<file path="src/rtl/morse_key_decoder_if.sv">
// Signal bundle between the Morse key front end and the letter decoder.
// The decoder takes the slave side; whoever supplies key and ticks takes the master side.
interface morse_key_decoder_if #(
    parameter int MAX_SYMBOLS = 5
);
    logic                   tick_100ms;
    logic                   key;
    logic                   window_timeout;
    logic [MAX_SYMBOLS-1:0] sym_bits;
    logic [2:0]             sym_len;
    logic                   letter_valid;
    logic                   overflow;
    logic                   timed_out;
    logic                   busy;

    modport master (
        output tick_100ms, key, window_timeout,
        input  sym_bits, sym_len, letter_valid, overflow, timed_out, busy
    );

    modport slave (
        input  tick_100ms, key, window_timeout,
        output sym_bits, sym_len, letter_valid, overflow, timed_out, busy
    );
endinterface

</file>
<file path="src/rtl/morse_key_decoder.sv">
// Turns a debounced Morse key into dot/dash letter codes timed by the 100 ms tick;
// an answer-window timeout forces out whatever letter is in progress.
module morse_key_decoder #(
    parameter int DASH_TICKS  = 3,
    parameter int GAP_TICKS   = 5,
    parameter int MAX_SYMBOLS = 5
) (
    input logic                clk,
    input logic                rst,
    morse_key_decoder_if.slave bus
);
    typedef enum logic [1:0] {
        IDLE    = 2'd0,
        PRESS   = 2'd1,
        RELEASE = 2'd2,
        HOLD    = 2'd3
    } state_t;

    localparam logic [3:0] DASH_CNT = 4'(DASH_TICKS);
    localparam logic [3:0] GAP_CNT  = 4'(GAP_TICKS);
    localparam logic [2:0] MAX_LEN  = 3'(MAX_SYMBOLS);

    function automatic logic [3:0] sat_inc(input logic [3:0] v);
        return (v == 4'hF) ? v : v + 4'd1;
    endfunction

    state_t                 state;
    state_t                 state_n;
    logic [3:0]             press_cnt;
    logic [3:0]             press_cnt_n;
    logic [3:0]             gap_cnt;
    logic [3:0]             gap_cnt_n;
    logic [MAX_SYMBOLS-1:0] acc_bits;
    logic [MAX_SYMBOLS-1:0] acc_bits_n;
    logic [2:0]             acc_len;
    logic [2:0]             acc_len_n;
    logic                   acc_ovf;
    logic                   acc_ovf_n;

    logic [MAX_SYMBOLS-1:0] commit_bits;
    logic [2:0]             commit_len;
    logic                   commit_ovf;

    logic                   emit;
    logic                   emit_to;
    logic [MAX_SYMBOLS-1:0] emit_bits;
    logic [2:0]             emit_len;
    logic                   emit_ovf;

    logic [MAX_SYMBOLS-1:0] sym_bits;
    logic [2:0]             sym_len;
    logic                   letter_valid;
    logic                   overflow;
    logic                   timed_out;

    // Accumulator contents as they would be once the current press is committed.
    always_comb begin
        commit_bits = acc_bits;
        commit_len  = acc_len;
        commit_ovf  = acc_ovf;
        if (acc_len < MAX_LEN) begin
            for (int i = 0; i < MAX_SYMBOLS; i++) begin
                if (3'(i) == acc_len) begin
                    commit_bits[i] = (press_cnt >= DASH_CNT);
                end
            end
            commit_len = acc_len + 3'd1;
        end else begin
            commit_ovf = 1'b1;
        end
    end

    always_comb begin
        state_n     = state;
        press_cnt_n = press_cnt;
        gap_cnt_n   = gap_cnt;
        acc_bits_n  = acc_bits;
        acc_len_n   = acc_len;
        acc_ovf_n   = acc_ovf;
        emit        = 1'b0;
        emit_to     = 1'b0;
        emit_bits   = acc_bits;
        emit_len    = acc_len;
        emit_ovf    = acc_ovf;

        // The window timeout outranks key and tick activity everywhere except HOLD.
        if (state != HOLD && bus.window_timeout) begin
            emit       = 1'b1;
            emit_to    = 1'b1;
            state_n    = IDLE;
            acc_bits_n = '0;
            acc_len_n  = '0;
            acc_ovf_n  = 1'b0;
            if (state == IDLE) begin
                emit_bits = '0;
                emit_len  = '0;
                emit_ovf  = 1'b0;
            end else if (state == PRESS) begin
                emit_bits = commit_bits;
                emit_len  = commit_len;
                emit_ovf  = commit_ovf;
                if (bus.key) begin
                    state_n = HOLD;
                end
            end
        end else begin
            case (state)
                IDLE: begin
                    if (bus.key) begin
                        state_n     = PRESS;
                        press_cnt_n = '0;
                        acc_bits_n  = '0;
                        acc_len_n   = '0;
                        acc_ovf_n   = 1'b0;
                    end
                end
                PRESS: begin
                    if (!bus.key) begin
                        state_n    = RELEASE;
                        gap_cnt_n  = '0;
                        acc_bits_n = commit_bits;
                        acc_len_n  = commit_len;
                        acc_ovf_n  = commit_ovf;
                    end else if (bus.tick_100ms) begin
                        press_cnt_n = sat_inc(press_cnt);
                    end
                end
                RELEASE: begin
                    if (bus.key) begin
                        state_n     = PRESS;
                        press_cnt_n = '0;
                    end else if (bus.tick_100ms) begin
                        gap_cnt_n = sat_inc(gap_cnt);
                        if (sat_inc(gap_cnt) >= GAP_CNT) begin
                            emit       = 1'b1;
                            state_n    = IDLE;
                            acc_bits_n = '0;
                            acc_len_n  = '0;
                            acc_ovf_n  = 1'b0;
                        end
                    end
                end
                HOLD: begin
                    if (!bus.key) begin
                        state_n = IDLE;
                    end
                end
                default: state_n = IDLE;
            endcase
        end
    end

    always_ff @(posedge clk) begin
        if (!rst) begin
            state     <= IDLE;
            press_cnt <= '0;
            gap_cnt   <= '0;
            acc_bits  <= '0;
            acc_len   <= '0;
            acc_ovf   <= 1'b0;
        end else begin
            state     <= state_n;
            press_cnt <= press_cnt_n;
            gap_cnt   <= gap_cnt_n;
            acc_bits  <= acc_bits_n;
            acc_len   <= acc_len_n;
            acc_ovf   <= acc_ovf_n;
        end
    end

    // Letter outputs hold their last value until the next emit.
    always_ff @(posedge clk) begin
        if (!rst) begin
            letter_valid <= 1'b0;
            sym_bits     <= '0;
            sym_len      <= '0;
            overflow     <= 1'b0;
            timed_out    <= 1'b0;
        end else begin
            letter_valid <= emit;
            if (emit) begin
                sym_bits  <= emit_bits;
                sym_len   <= emit_len;
                overflow  <= emit_ovf;
                timed_out <= emit_to;
            end
        end
    end

    assign bus.sym_bits     = sym_bits;
    assign bus.sym_len      = sym_len;
    assign bus.letter_valid = letter_valid;
    assign bus.overflow     = overflow;
    assign bus.timed_out    = timed_out;
    assign bus.busy         = (state != IDLE);
endmodule

</file>
<file path="src/flat_wrapper.sv">
// flat-port wrapper written by rule: the top's interface ports become plain ports
module morse_key_decoder_flat 
#(
    parameter int DASH_TICKS  = 3,
    parameter int GAP_TICKS   = 5,
    parameter int MAX_SYMBOLS = 5
)
  (clk, rst, bus_tick_100ms, bus_key, bus_window_timeout, bus_sym_bits, bus_sym_len, bus_letter_valid, bus_overflow, bus_timed_out, bus_busy);
  morse_key_decoder_if #(.MAX_SYMBOLS(MAX_SYMBOLS)) bus_i ();
  input logic clk;
  input logic rst;
  input wire logic [$bits(bus_i.tick_100ms)-1:0] bus_tick_100ms;
  input wire logic [$bits(bus_i.key)-1:0] bus_key;
  input wire logic [$bits(bus_i.window_timeout)-1:0] bus_window_timeout;
  output wire logic [$bits(bus_i.sym_bits)-1:0] bus_sym_bits;
  output wire logic [$bits(bus_i.sym_len)-1:0] bus_sym_len;
  output wire logic [$bits(bus_i.letter_valid)-1:0] bus_letter_valid;
  output wire logic [$bits(bus_i.overflow)-1:0] bus_overflow;
  output wire logic [$bits(bus_i.timed_out)-1:0] bus_timed_out;
  output wire logic [$bits(bus_i.busy)-1:0] bus_busy;
  assign bus_i.tick_100ms = bus_tick_100ms;
  assign bus_i.key = bus_key;
  assign bus_i.window_timeout = bus_window_timeout;
  assign bus_sym_bits = bus_i.sym_bits;
  assign bus_sym_len = bus_i.sym_len;
  assign bus_letter_valid = bus_i.letter_valid;
  assign bus_overflow = bus_i.overflow;
  assign bus_timed_out = bus_i.timed_out;
  assign bus_busy = bus_i.busy;
  morse_key_decoder #(.DASH_TICKS(DASH_TICKS), .GAP_TICKS(GAP_TICKS), .MAX_SYMBOLS(MAX_SYMBOLS)) u_core (.clk(clk), .rst(rst), .bus(bus_i));
endmodule
</file>
<file path="config.mk">
export PLATFORM = ihp-sg13g2
export DESIGN_NAME = morse_key_decoder_flat
export DESIGN_NICKNAME = d
export VERILOG_FILES = /design/src/rtl/morse_key_decoder_if.sv /design/src/rtl/morse_key_decoder.sv /design/src/flat_wrapper.sv
export SDC_FILE = /design/constraint.sdc
export NUM_CORES = 1
export LEC_CHECK = 0
export BUFFER_PORTS_ARGS = -buffer_cell sg13g2_buf_4
export CORE_ASPECT_RATIO = 0.9
export CORE_MARGIN = 30
export CORE_UTILIZATION = 30
export DETAILED_ROUTE_END_ITERATION = 12
export PLACE_DENSITY = 0.49
export REMOVE_ABC_BUFFERS = 1
export SLEW_MARGIN = 30
export SYNTH_ARGS = -nofsm -noshare
export SYNTH_HDL_FRONTEND = slang
export SYNTH_SLANG_ARGS = --single-unit
</file>
<file path="constraint.sdc">
create_clock -name clk -period 1.3 [get_ports clk]
set_input_delay 0.13 -clock clk [delete_from_list [all_inputs] [get_ports clk]]
set_output_delay 0.13 -clock clk [all_outputs]
set_load 0.03 [all_outputs]
</file>
**Word-level counts from Yosys, hierarchy flattened**

Cells that the tools add are included.

- $add $sub $neg: 3
- Bitwise logic cells: 2
- Order comparisons: 3
- Eq/ne operators: 24
- Reductions and logical operators: 13
- Muxes and demuxes: 62

Operators with widths:

| kind | count |
|---|---|
| two-way mux 5 bit | 9 |
| two-way mux 4 bit | 8 |
| two-way mux 3 bit | 9 |
| two-way mux 1 bit | 20 |
| two-way mux 2 bit | 10 |
| != test 2 bit (second input constant) | 8 |
| one-hot mux 4 bit (2 select lines) | 2 |
| one-hot mux 5 bit (3 select lines) | 1 |
| AND reduction 6 bit | 2 |
| AND reduction 5 bit | 2 |
| != test 3 x 2 -> 1 bit (second input constant) | 3 |
| one-hot mux 3 bit (3 select lines) | 1 |
| adder 4 x 1 -> 4 bit (second input constant) | 2 |
| == test 4 bit (second input constant) | 2 |
| one-hot mux 2 bit (4 select lines) | 1 |
| == test 2 x 3 -> 1 bit (first input constant) | 2 |
| nonzero test 2 bit | 3 |
| == test 2 bit (second input constant) | 2 |
| >= comparator 4 x 2 -> 1 bit (second input constant) | 1 |
| >= comparator 4 x 3 -> 1 bit (second input constant) | 1 |
| != test 2 x 1 -> 1 bit (second input constant) | 2 |
| != test 4 x 2 -> 1 bit (second input constant) | 1 |
| != test 4 x 3 -> 1 bit (second input constant) | 1 |
| OR reduction 2 bit | 2 |
| 11 further kinds | 12 |

- Bits in registers: 30
- Input port bits: 5

**Logic depth before layout (Yosys ltp)**

Gate-level depths: netlist of the first run.

- Depth in word-level cells: 8
- Mapped depth: 8
- Depth with buffers taken out: 5

**Least setup slack after synthesis of the first run**

Ideal clock, no wire load.

- Kind: reg-to-reg
- Start: reg u_core.state[1]
- End: reg u_core.sym_len[2] (netlist: u_core.bus.sym_len[2])
- Cell stages (with the launch flop): 9
- Setup slack: 202 ps
- Period minus slack after synthesis: 1098 ps
- Setup time: 122 ps
- Path buffers: 3
- Required time: 1178 ps
- Arrival: 976 ps
- Path through: dfrbpq_1 buf_8 nand3b_1 or3_1 buf_4 and2_1 buf_4 or3_1 a21oi_2

- Longest elaborated chain between the ends: 4

RTL lines:

| item | RTL line | RTL |
|---|---|---|
| start: declaration | morse_key_decoder.sv:27 | `state_t state;` |
| start signal: assignment | morse_key_decoder.sv:162 | `state <= state_n;` |
| == test 2 x 1 -> 1 bit | morse_key_decoder.sv:98 | `end else if (state == PRESS) begin` |
| two-way mux 3 bit | morse_key_decoder.sv:98 |  |
| two-way mux 3 bit | morse_key_decoder.sv:94 | `if (state == IDLE) begin` |
| two-way mux 3 bit | morse_key_decoder.sv:87 | `if (state != HOLD && bus.window_timeout) begin` |
| end signal: assignment | morse_key_decoder.sv:183 | `sym_len <= emit_len;` |
| end: declaration | morse_key_decoder.sv:51 | `logic [2:0] sym_len;` |

Several ways; a longest one is shown, not always the timed one.
A chain may end at the register's enable or synchronous reset.

**Worst setup path in the final report of the first run**

- Start: reg u_core.state[0]
- End: reg u_core.acc_ovf

- Longest elaborated chain between the ends: 3

RTL lines:

| item | RTL line | RTL |
|---|---|---|
| == test 2 bit, or another cell as far along | morse_key_decoder.sv:107 | `case (state)` |
| != test 2 x 1 -> 1 bit (no source line), or another cell as far along | n/a |  |
| AND reduction 6 bit (no source line) or OR reduction 2 bit (tied branches) | n/a |  |
| end signal: assignment | morse_key_decoder.sv:167 | `acc_ovf <= acc_ovf_n;` |
| end: declaration | morse_key_decoder.sv:37 | `logic acc_ovf;` |

Several ways; a longest one is shown, not always the timed one.

==> summary.md, run 1 <==
| Metric | Value |
|---|---|
| Outcome | `finished, final reports clean` |
| Die Ht | `about 160 um` |
| Hold buffers post-CTS | `0` |
| IO Port Bufs | `16` |
| Total GRT Usage | `between 3 and 4%` |
| Crit. End Element | `flop` |
| Final min period | `1.20 ns` |
| Gate Count Post-Synth | `between 200 and 250` |
| Hold Vio Cnt, Final | `0` |
| Class of the tightest hold or removal check | `in2reg` |
| Number of global-route vias before repair | `between 1500 and 2000` |
| Largest net degree at the start of global routing | `9` |
| Post-CTS setup buffer count | `0` |
| Detail Route Antenna Nets | `0` |
| DP HPWL | `4560 um` |
| Drt pass-1 iters | `4` |
| CORE AREA | `10200 um2` |
| CTS buffer count | `9` |
| Post-synthesis sequential area ratio | `a little under half` |
| Top_reg_cell synth | `dfrbpq_1` |
| Max clock buf depth | `2` |
| Maximum vdd drop | `between 3 and 4 mV` |
| Antenna violations before repair | `0` |
| Fraction of layout cells with a size suffix above 1 | `10.6%` |
| # diodes | `0` |
| Maximum clock rate | `833 MHz` |
| Worst R2R Setup Slack | `0.10 ns` |
| Worst-path maximum fanout | `8` |
| Crit Reg-Reg Endpoint | `u_core.acc_ovf` |
| Synth warn | `1` |
| Max Cap Violations | `0` |
| Setup TNS | `0 ns` |
| Wire per inst | `roughly 22 um` |
| #FFs+latches synth | `30` |
| First-pass GRT wire length | `9420 um` |
| # resized after CTS | `0` |
| Pwr dens | `512 nW/um2` |
| WP data arrival | `1.30 ns` |
| DR vias/cell | `approximately 5.7` |
| Final setup fails | `0` |
| Placement Rows | `25` |
| Fin Clk Skew | `0.00338 ns` |
| Pwr Total | `approximately 1.9 mW` |
| Slew Limit Fails | `0` |
| Fin nets | `270` |
| Max-fanout violation count | `0` |
| I/O Pins | `17` |
| Initial Util | `~31%` |
| Hold_sp | `rst` |
| P&R area growth vs syn | `16.2%` |
| RSZ-0062 raised after global routing | `false` |
| Via count | `around 1500` |
| Worst Setup SP | `u_core.state[0]` |
| CP required | `approximately 1.4 ns` |
| Final wirelength | `5880 um` |
| Mapped cell area | `3170 um2` |
| CTS tree | `done` |
| Synth cell types | `29` |
| CP Class | `reg2reg` |
| Hold depth | `3` |
| Clock latency on the worst-skew pair | `about 0.22 ns` |
| Worst R2R Start | `u_core.state[0]` |
| # DRC | `0` |
| Fillers | `a little under 700` |
| Max-slew headroom | `90.2%` |
| Crit share post-route | `slightly above 90%` |
| Die width | `between 150 and 200 um` |
| Hold Path Sink | `u_core.state[0]` |
| Setup crit start kind | `flop` |
| Grt total ovfl | `0` |
| Root buffer cell | `buf_4` |
| Initial DRC count | `50` |
| Clk sinks | `30` |
| Leakage | `418 nW` |
| Final Wtd Congestion | `around 0.48` |
| H-tree Lvls | `3` |
| Worst slew pin tran | `0.246 ns` |
| Avg Cell Area, Syn | `~15 um2` |
| Worst-case reg-to-reg path depth | `5` |
| DIE AREA | `approximately 27000 um2` |
| Clock transition at the registers of the reported paths | `around 0.04 ns` |
| Tap Count | `0` |
-- cells in the mapped netlist, types with 3 or more instances --
master / count / area (um2)
dfrbpq_1: 30 / 1470
a21oi_1: 28 / 254
nand2_1: 22 / 160
nor2_1: 21 / 152
o21ai_1: 19 / 172
nand3_1: 14 / 127
inv_1: 7 / 38.1
nor2b_1: 7 / 63.5
a22oi_1: 6 / 65.1
and2_1: 6 / 54.4
nor3_1: 6 / 54.4
mux2_1: 5 / 90.7
buf_1: 4 / 29.0
buf_4: 4 / 58.1
a21o_1: 3 / 38.1
buf_8: 3 / 70.8
nand2b_1: 3 / 27.2
nand3b_1: 3 / 38.1
nand4_1: 3 / 32.7
or3_1: 3 / 38.1
-- stage by stage --
step | area (um2) | setup WS [ns] | cells | hold WS [ns] | util (%)
6_report | 3680 | 0.100 | 265 | 0.0895 | 36.1
3_5_place_dp | 3540 | 0.114 | 254 | 0.296 | 34.7
3_3_place_gp | 3540 | 0.116 | 254 | 0.296 | 34.7
4_1_cts | 3680 | 0.0871 | 265 | 0.0823 | 36.1
2_1_floorplan | 3210 | 0.177 | 225 | 0.205 | -
5_1_grt | 3680 | 0.00431 | 265 | 0.0735 | 36.1
-- per-layer routing --
layer	routed length [um]	GRT usage (%)
Metal5	0	0
Metal3	2860	5.68
Metal2	2880	7.61
Metal4	139	0
-- final cells by class --
class | count | area, um2 | share of cell area, %
multi-input cells | 158 | 1490 | 40.4
flip-flops and latches | 30 | 1470 | 39.9
repair buffers | 29 | 328 | 8.92
tie cells | 30 | 218 | 5.91
clock buffers | 9 | 131 | 3.55
inverters | 7 | 38.1 | 1.03
clock inverters | 2 | 10.9 | 0.296
-- worst max path at each step --
| stage | slack [ns] | endpoint |
|---|---|---|
| final | 0.10 | u_core.acc_ovf |
| after CTS | 0.09 | u_core.acc_ovf |
| after floorplan | 0.18 | u_core.bus.sym_len[2] |
| after global placement | 0.12 | u_core.acc_bits[4] |
| after detailed placement | 0.11 | u_core.acc_ovf |
| after global routing | 0.004 | u_core.acc_ovf |
-- registers in the layout (all words and copies together), names as in the netlist --
signal and flops:
u_core.acc_ovf 1, u_core.bus.sym_len 3, u_core.state 2, u_core.acc_len 3
u_core.acc_bits 5, u_core.press_cnt 4, u_core.bus.letter_valid 1, u_core.bus.sym_bits 5
u_core.bus.timed_out 1, u_core.bus.overflow 1, u_core.gap_cnt 4
-- cell families after synthesis --
family	count (synthesis)	synth area share, %
other	1	0.229
buffers and inverters	19	6.47
XOR/XNOR	1	0.458
AND/OR/NAND/NOR	93	25.5
AO/OA/AOI/OAI	59	18.1
flip-flops	30	46.4
multiplexers	5	2.86
-- report_power, final --
part	switching (mW)	internal (mW)
combinational	0.0912	0.0458
clock	0.217	0.257
sequential	0.00714	1.26
total	0.316	1.57
-- critical path, stage by stage, from the launching register on --
cell,delay [ns]
dfrbpq_1,0.21
nand3b_1,0.16
or3_1,0.27
and2_1,0.20
o21ai_1,0.12
nor2b_1,0.11
-- cells in the final DEF (no fill, tap or decap) --
cell and instances:
dfrbpq_1 30, tiehi 30, a21oi_1 28, buf_4 25
nand2_1 22, nor2_1 21, o21ai_1 19, nand3_1 14
buf_1 12, inv_1 9, nor2b_1 7, a22oi_1 6
and2_1 6, nor3_1 6, mux2_1 5, nand3b_1 3
nand2b_1 3, a21o_1 3, or3_1 3, nand4_1 3
and3_1 2, a221oi_1 2, or2_1 1, xor2_1 1
nand2_2 1, and4_1 1, a21oi_2 1, buf_2 1
(Power assumes the default switching activity.)
==> run 2, diff against run 1 <==
--- a/config.mk
+++ b/config.mk
@@ -7,9 +7,9 @@
 export LEC_CHECK = 0
 export BUFFER_PORTS_ARGS = -buffer_cell sg13g2_buf_4
 export CORE_ASPECT_RATIO = 0.9
-export CORE_MARGIN = 30
 export CORE_UTILIZATION = 30
 export DETAILED_ROUTE_END_ITERATION = 12
+export HOLD_SLACK_MARGIN = 0.1
 export PLACE_DENSITY = 0.49
 export REMOVE_ABC_BUFFERS = 1
 export SLEW_MARGIN = 30
==> summary.md, run 2 (same netlist as run 1, synthesis figures left out) <==
| Metric | Value |
|---|---|
| Clock latency on the worst-skew pair | `0.22 ns (about the same)` |
| Antenna violations before repair | `0 (unchanged)` |
| H-tree Lvls | `3 (unchanged)` |
| Worst Setup SP | `u_core.state[0] (unchanged)` |
| RSZ-0062 raised after global routing | `false (unchanged)` |
| Crit. End Element | `flop (unchanged)` |
| CTS tree | `done (unchanged)` |
| Metal2 wire length | `2860 um (was 2880 um)` |
| Fraction of layout cells with a size suffix above 1 | `10.8% (was 10.6%)` |
| WL Metal4 | `70 um (was 139 um)` |
| Setup WS post-layout | `0.110 ns (was 0.100 ns)` |
| Max-slew headroom | `88.6% (was 90.2%)` |
| # DRC | `0 (unchanged)` |
| Post-CTS setup buffer count | `0 (unchanged)` |
| Max-fanout violation count | `0 (unchanged)` |
| Final setup fails | `0 (unchanged)` |
| Grt total ovfl | `0 (unchanged)` |
| DIE AREA | `19000 um2 (was 26500 um2)` |
| Biggest regs | `u_core.acc_bits x5, u_core.bus.sym_bits x5 (unchanged)` |
| Final min period | `1.19 ns (was 1.20 ns)` |
| Clock transition at the registers of the reported paths | `0.04 ns (about the same)` |
| Slew Limit Fails | `0 (unchanged)` |
| Largest net degree at the start of global routing | `9 (unchanged)` |
| Wire per inst | `21.5 um (was 22.2 um)` |
| Die Ht | `132 um (was 157 um)` |
| Via count | `1559 (was 1507)` |
| CORE AREA | `10200 um2 (unchanged)` |
| Max Cap Violations | `0 (unchanged)` |
| Setup slack at placement | `0.0950 ns (was 0.114 ns)` |
| Outcome | `finished, final reports clean (unchanged)` |
| Pwr dens | `509 nW/um2 (was 512 nW/um2)` |
| Worst slew pin tran | `0.285 ns (was 0.246 ns)` |
| Fillers | `681 (was 675)` |
| WP data arrival | `1.29 ns (was 1.30 ns)` |
| Placement Rows | `25 (unchanged)` |
| CTS buffer count | `9 (unchanged)` |
| Clk sinks | `30 (unchanged)` |
| Final wirelength | `5790 um (was 5880 um)` |
| P&R area growth vs syn | `17.5% (was 16.2%)` |
| Tap Count | `0 (unchanged)` |
| # diodes | `0 (unchanged)` |
| Initial DRC count | `64 (was 50)` |
| CP Class | `reg2reg (unchanged)` |
| Total GRT Usage | `4.44% (was 3.27%)` |
| Drt pass-1 iters | `4 (unchanged)` |
| Final Wtd Congestion | `0.445 (was 0.484)` |
| Class of the tightest hold or removal check | `in2reg (unchanged)` |
| Crit share post-route | `91.6% (was 92.3%)` |
| I/O Pins | `17 (unchanged)` |
| Hold Vio Cnt, Final | `0 (unchanged)` |
| Fin nets | `274 (was 270)` |
| Max clock buf depth | `2 (unchanged)` |
| Worst R2R Start | `u_core.state[0] (unchanged)` |
| Maximum clock rate | `840 MHz (was 833 MHz)` |
| DR vias/cell | `5.80 (was 5.69)` |
| Final non-filler cell total | `269 (was 265)` |
| Routed wl Metal3 | `2850 um (was 2860 um)` |
| Maximum vdd drop | `4.18 mV (was 3.39 mV)` |
| Root buffer cell | `buf_4 (unchanged)` |
| Initial Util | `31.0% (unchanged)` |
| Die width | `143 um (was 168 um)` |
| Cell Count Post-Placement | `257 (was 254)` |
| DP HPWL | `4500 um (was 4560 um)` |
| Fin Clk Skew | `0.00308 ns (was 0.00338 ns)` |
| Hold_sp | `bus_window_timeout (was rst)` |
| Number of global-route vias before repair | `1593 (was 1595)` |
| CP required | `1.40 ns (about the same)` |
| Worst-path maximum fanout | `8 (unchanged)` |
| Most frequent cells in the layout | `dfrbpq_1, tiehi, a21oi_1 (unchanged)` |
| Leakage | `416 nW (was 418 nW)` |
| Detail Route Antenna Nets | `0 (unchanged)` |
| Setup crit start kind | `flop (unchanged)` |
| Setup TNS | `0 ns (unchanged)` |
| IO Port Bufs | `16 (unchanged)` |
| First-pass GRT wire length | `9270 um (was 9420 um)` |
[run 2: changes by cell type in the layout (fill, tap and decap cells not counted)]
cell,delta
dlygate4sd3_1,+1
buf_1,+3
and2_1,-1
and2_2,+1
[run 2: final timing paths]
kind | end | slack, ns | cells after the start
max | u_core.bus.sym_len[2] | 0.11 | 5
min | u_core.state[0] | 0.18 | 3
max reg2reg | u_core.bus.sym_len[2] | 0.11 | 5
min reg2reg | u_core.press_cnt[3] | 0.30 | 2
[run 2: critical path: stages, from the launching register on]
cell and delay (ns):
dfrbpq_1 0.22, nand3b_1 0.16, or3_1 0.27, and2_1 0.18, or3_1 0.18, a21oi_2 0.06
[run 2: layout make-up]
class                      count  area [um2]  share of cell area [%]
tie                           30         218                    5.85
multi-input combinational    158        1490                    40.0
inverter                       7        38.1                    1.02
sequential                    30        1470                    39.5
clock buffer                   9         131                    3.51
timing repair buffer          33         367                    9.85
clock inverter                 2        10.9                   0.293
[run 2: per-stage QoR]
step | instance area [um2] | utilization, % | hold WS [ns] | power [mW]
final | 3720 | 36.5 | 0.183 | 1.89
after global routing | 3720 | 36.5 | 0.178 | 1.97
after CTS | 3720 | 36.4 | 0.165 | 1.91
after detailed placement | 3560 | 34.9 | 0.294 | 1.43
after global placement | 3560 | 34.9 | 0.293 | 1.43
after floorplan | 3210 | - | 0.205 | 1.36
[run 2: power by group]
part	total, mW	internal (mW)	switching [mW]
sequential	1.27	1.26	0.00739
combinational	0.144	0.0493	0.0944
clock	0.477	0.257	0.220
total	1.89	1.57	0.322
[run 2: metal layers]
metal	share of wire (%)	track usage, %	vias to the layer above
Metal5	0.10	0	-
Metal3	49	7.92	13
Metal1	-	-	840
Metal4	1.2	0	2
Metal2	49	10.0	704
[run 2: repair_timing]
item                       CTS  global route
hold endpoints to repair     1             0
resized for setup            0             1
setup endpoints to repair    0             3
hold buffers                 1             0
==> run 3, diff against run 2 <==
--- a/config.mk
+++ b/config.mk
@@ -10,7 +10,7 @@
 export CORE_UTILIZATION = 30
 export DETAILED_ROUTE_END_ITERATION = 12
 export HOLD_SLACK_MARGIN = 0.1
-export PLACE_DENSITY = 0.49
+export PLACE_DENSITY = 0.51
 export REMOVE_ABC_BUFFERS = 1
 export SLEW_MARGIN = 30
 export SYNTH_ARGS = -nofsm -noshare
==> constraint.sdc (replaced) <==
create_clock -name clk -period 1.05 [get_ports clk]
set_input_delay 0.105 -clock clk [delete_from_list [all_inputs] [get_ports clk]]
set_output_delay 0.105 -clock clk [all_outputs]
set_load 0.03 [all_outputs]
==> summary.md, run 3 (same netlist as run 1, synthesis figures left out) <==
| Metric | Value |
|---|---|
| Fraction of layout cells with a size suffix above 1 | `18.1% (was 10.8%)` |
| Initial Util | `31.0% (unchanged)` |
| WP data arrival | `1.13 ns (was 1.29 ns)` |
| GR Util Metal3 | `8.34% (was 7.92%)` |
| Tap Count | `0 (unchanged)` |
| Pwr dens | `586 nW/um2 (was 509 nW/um2)` |
| Root buffer cell | `buf_4 (unchanged)` |
| Biggest regs | `u_core.acc_bits x5, u_core.bus.sym_bits x5 (unchanged)` |
| Metal2 Use GR | `10.5% (was 10.0%)` |
| CTS tree | `done (unchanged)` |
| Fin nets | `304 (was 274)` |
| DP HPWL | `4580 um (was 4500 um)` |
| Detail Route Antenna Nets | `0 (unchanged)` |
| # diodes | `0 (unchanged)` |
| Via count | `1690 (was 1559)` |
| Antenna violations before repair | `0 (unchanged)` |
| RSZ-0062 raised after global routing | `true (was false)` |
| Class of the tightest hold or removal check | `in2reg (unchanged)` |
| Pwr Total | `2.40 mW (was 1.89 mW)` |
| Hold_sp | `bus_window_timeout (unchanged)` |
| Most frequent cells in the layout | `buf_1, tiehi, dfrbpq_1 (was dfrbpq_1, tiehi, a21oi_1)` |
| CP Class | `reg2reg (unchanged)` |
| Die width | `143 um (unchanged)` |
| CP required | `1.15 ns (was 1.40 ns)` |
| Global routing usage on Metal4 | `0% (unchanged)` |
| DR vias/cell | `5.65 (was 5.80)` |
| Grt total ovfl | `0 (unchanged)` |
| Drt pass-1 iters | `4 (unchanged)` |
| IO Port Bufs | `16 (unchanged)` |
| Fin Clk Skew | `0.00652 ns (was 0.00308 ns)` |
| Setup slack at placement | `0.00802 ns (was 0.0950 ns)` |
| Initial DRC count | `104 (was 64)` |
| Wire per inst | `20.4 um (was 21.5 um)` |
| Worst-path maximum fanout | `8 (unchanged)` |
| Final setup fails | `0 (unchanged)` |
| Number of global-route vias before repair | `1682 (was 1593)` |
| CORE AREA | `10200 um2 (unchanged)` |
| Max-fanout violation count | `0 (unchanged)` |
| Total GRT Usage | `4.67% (was 4.44%)` |
| First-pass GRT wire length | `9820 um (was 9270 um)` |
| Setup crit start kind | `flop (unchanged)` |
| Clock transition at the registers of the reported paths | `0.04 ns (about the same)` |
| Worst Setup SP | `u_core.state[0] (unchanged)` |
| Maximum clock rate | `975 MHz (was 840 MHz)` |
| Leakage | `396 nW (was 416 nW)` |
| Worst slew pin tran | `0.220 ns (was 0.285 ns)` |
| H-tree Lvls | `3 (unchanged)` |
| # DRC | `0 (unchanged)` |
| Crit. End Element | `flop (unchanged)` |
| GR peak layer | `Metal2 (unchanged)` |
| Maximum vdd drop | `3.53 mV (was 4.18 mV)` |
| Final min period | `1.03 ns (was 1.19 ns)` |
| Placement Rows | `25 (unchanged)` |
| Slew Limit Fails | `0 (unchanged)` |
| Largest net degree at the start of global routing | `9 (unchanged)` |
| Final Wtd Congestion | `0.445 (about the same)` |
| CTS buffer count | `9 (unchanged)` |
| Max clock buf depth | `2 (unchanged)` |
| Setup WS post-layout | `0.0246 ns (was 0.110 ns)` |
| Crit path cell chain | `nand3b_1 -> or3_1 -> buf_4 -> nand2_2 -> buf_1 -> a21oi_1 (was nand3b_1 -> or3_1 -> and2_1 -> or3_1 -> a21oi_2)` |
| CP max-delay cell | `or3_1 (unchanged)` |
| Final wirelength | `6100 um (was 5790 um)` |
| Max Cap Violations | `0 (unchanged)` |
| Clock latency on the worst-skew pair | `0.22 ns (about the same)` |
| Hold Vio Cnt, Final | `0 (unchanged)` |
| DIE AREA | `19000 um2 (unchanged)` |
| P&R area growth vs syn | `29.5% (was 17.5%)` |
| Die Ht | `132 um (unchanged)` |
| Clk sinks | `30 (unchanged)` |
| Outcome | `finished, final reports clean (unchanged)` |
| Max-slew headroom | `91.2% (was 88.6%)` |
| Worst R2R Start | `u_core.state[0] (unchanged)` |
| Crit share post-route | `97.7% (was 91.6%)` |
| I/O Pins | `17 (unchanged)` |
| Max incr delay on CP | `0.21 ns (was 0.27 ns)` |
run 3: where the power goes:
| part | total, mW | switching [mW] | internal, mW |
|---|---|---|---|
| combinational | 0.222 | 0.128 | 0.0935 |
| sequential | 1.57 | 0.00774 | 1.57 |
| clock | 0.607 | 0.288 | 0.318 |
| total | 2.40 | 0.424 | 1.98 |
run 3: area by class of cell:
type	count	area [um2]
fill	667	6100
multi-input combinational	158	1530
sequential	30	1470
timing repair buffer	63	697
tie	30	218
clock buffer	9	131
inverter	7	39.9
clock inverter	2	10.9
run 3: timing repair:
action,4_1_cts,5_1_grt
endpoints found under the setup margin,2,24
hold endpoints to repair,3,0
gates resized for setup,3,19
pin swaps,0,12
setup buffers,0,4
hold buffers,4,0
run 3: per-stage QoR:
stage / hold slack [ns] / cell area, um2 / setup TNS, ns / cells / utilization (%)
after floorplan: 0.180 / 3210 / -0.224 / 225 / -
after global placement: 0.284 / 3760 / -0.00158 / 280 / 36.9
after detailed placement: 0.286 / 3760 / 0 / 280 / 36.9
after CTS: 0.170 / 3980 / 0 / 295 / 39.0
after global routing: 0.180 / 4100 / -0.291 / 299 / 40.2
final: 0.179 / 4100 / 0 / 299 / 40.2
run 3: layer usage:
| layer | part of all wire, % | up-vias | wire (um) |
|---|---|---|---|
| Metal5 | 0.51 | - | 31 |
| Metal4 | 5.0 | 5 | 303 |
| Metal3 | 47 | 43 | 2890 |
| Metal2 | 47 | 739 | 2880 |
| Metal1 | - | 903 | - |
run 3: worst paths after layout:
check	slack, ns	end	depth (start not counted)
max	0.02	u_core.bus.sym_bits[3]	6
min	0.18	u_core.state[1]	5
max reg2reg	0.02	u_core.bus.sym_bits[3]	6
min reg2reg	0.30	u_core.bus.timed_out	2
run 3: critical path, delay by kind of cell, from the launching register on:
| family | cells | cell delay [ns] |
|---|---|---|
| buffers and inverters | 2 | 0.22 |
| and+or+nand+nor | 3 | 0.42 |
| AOI/OAI and AO/OA | 1 | 0.06 |
| DFF | 1 | 0.20 |
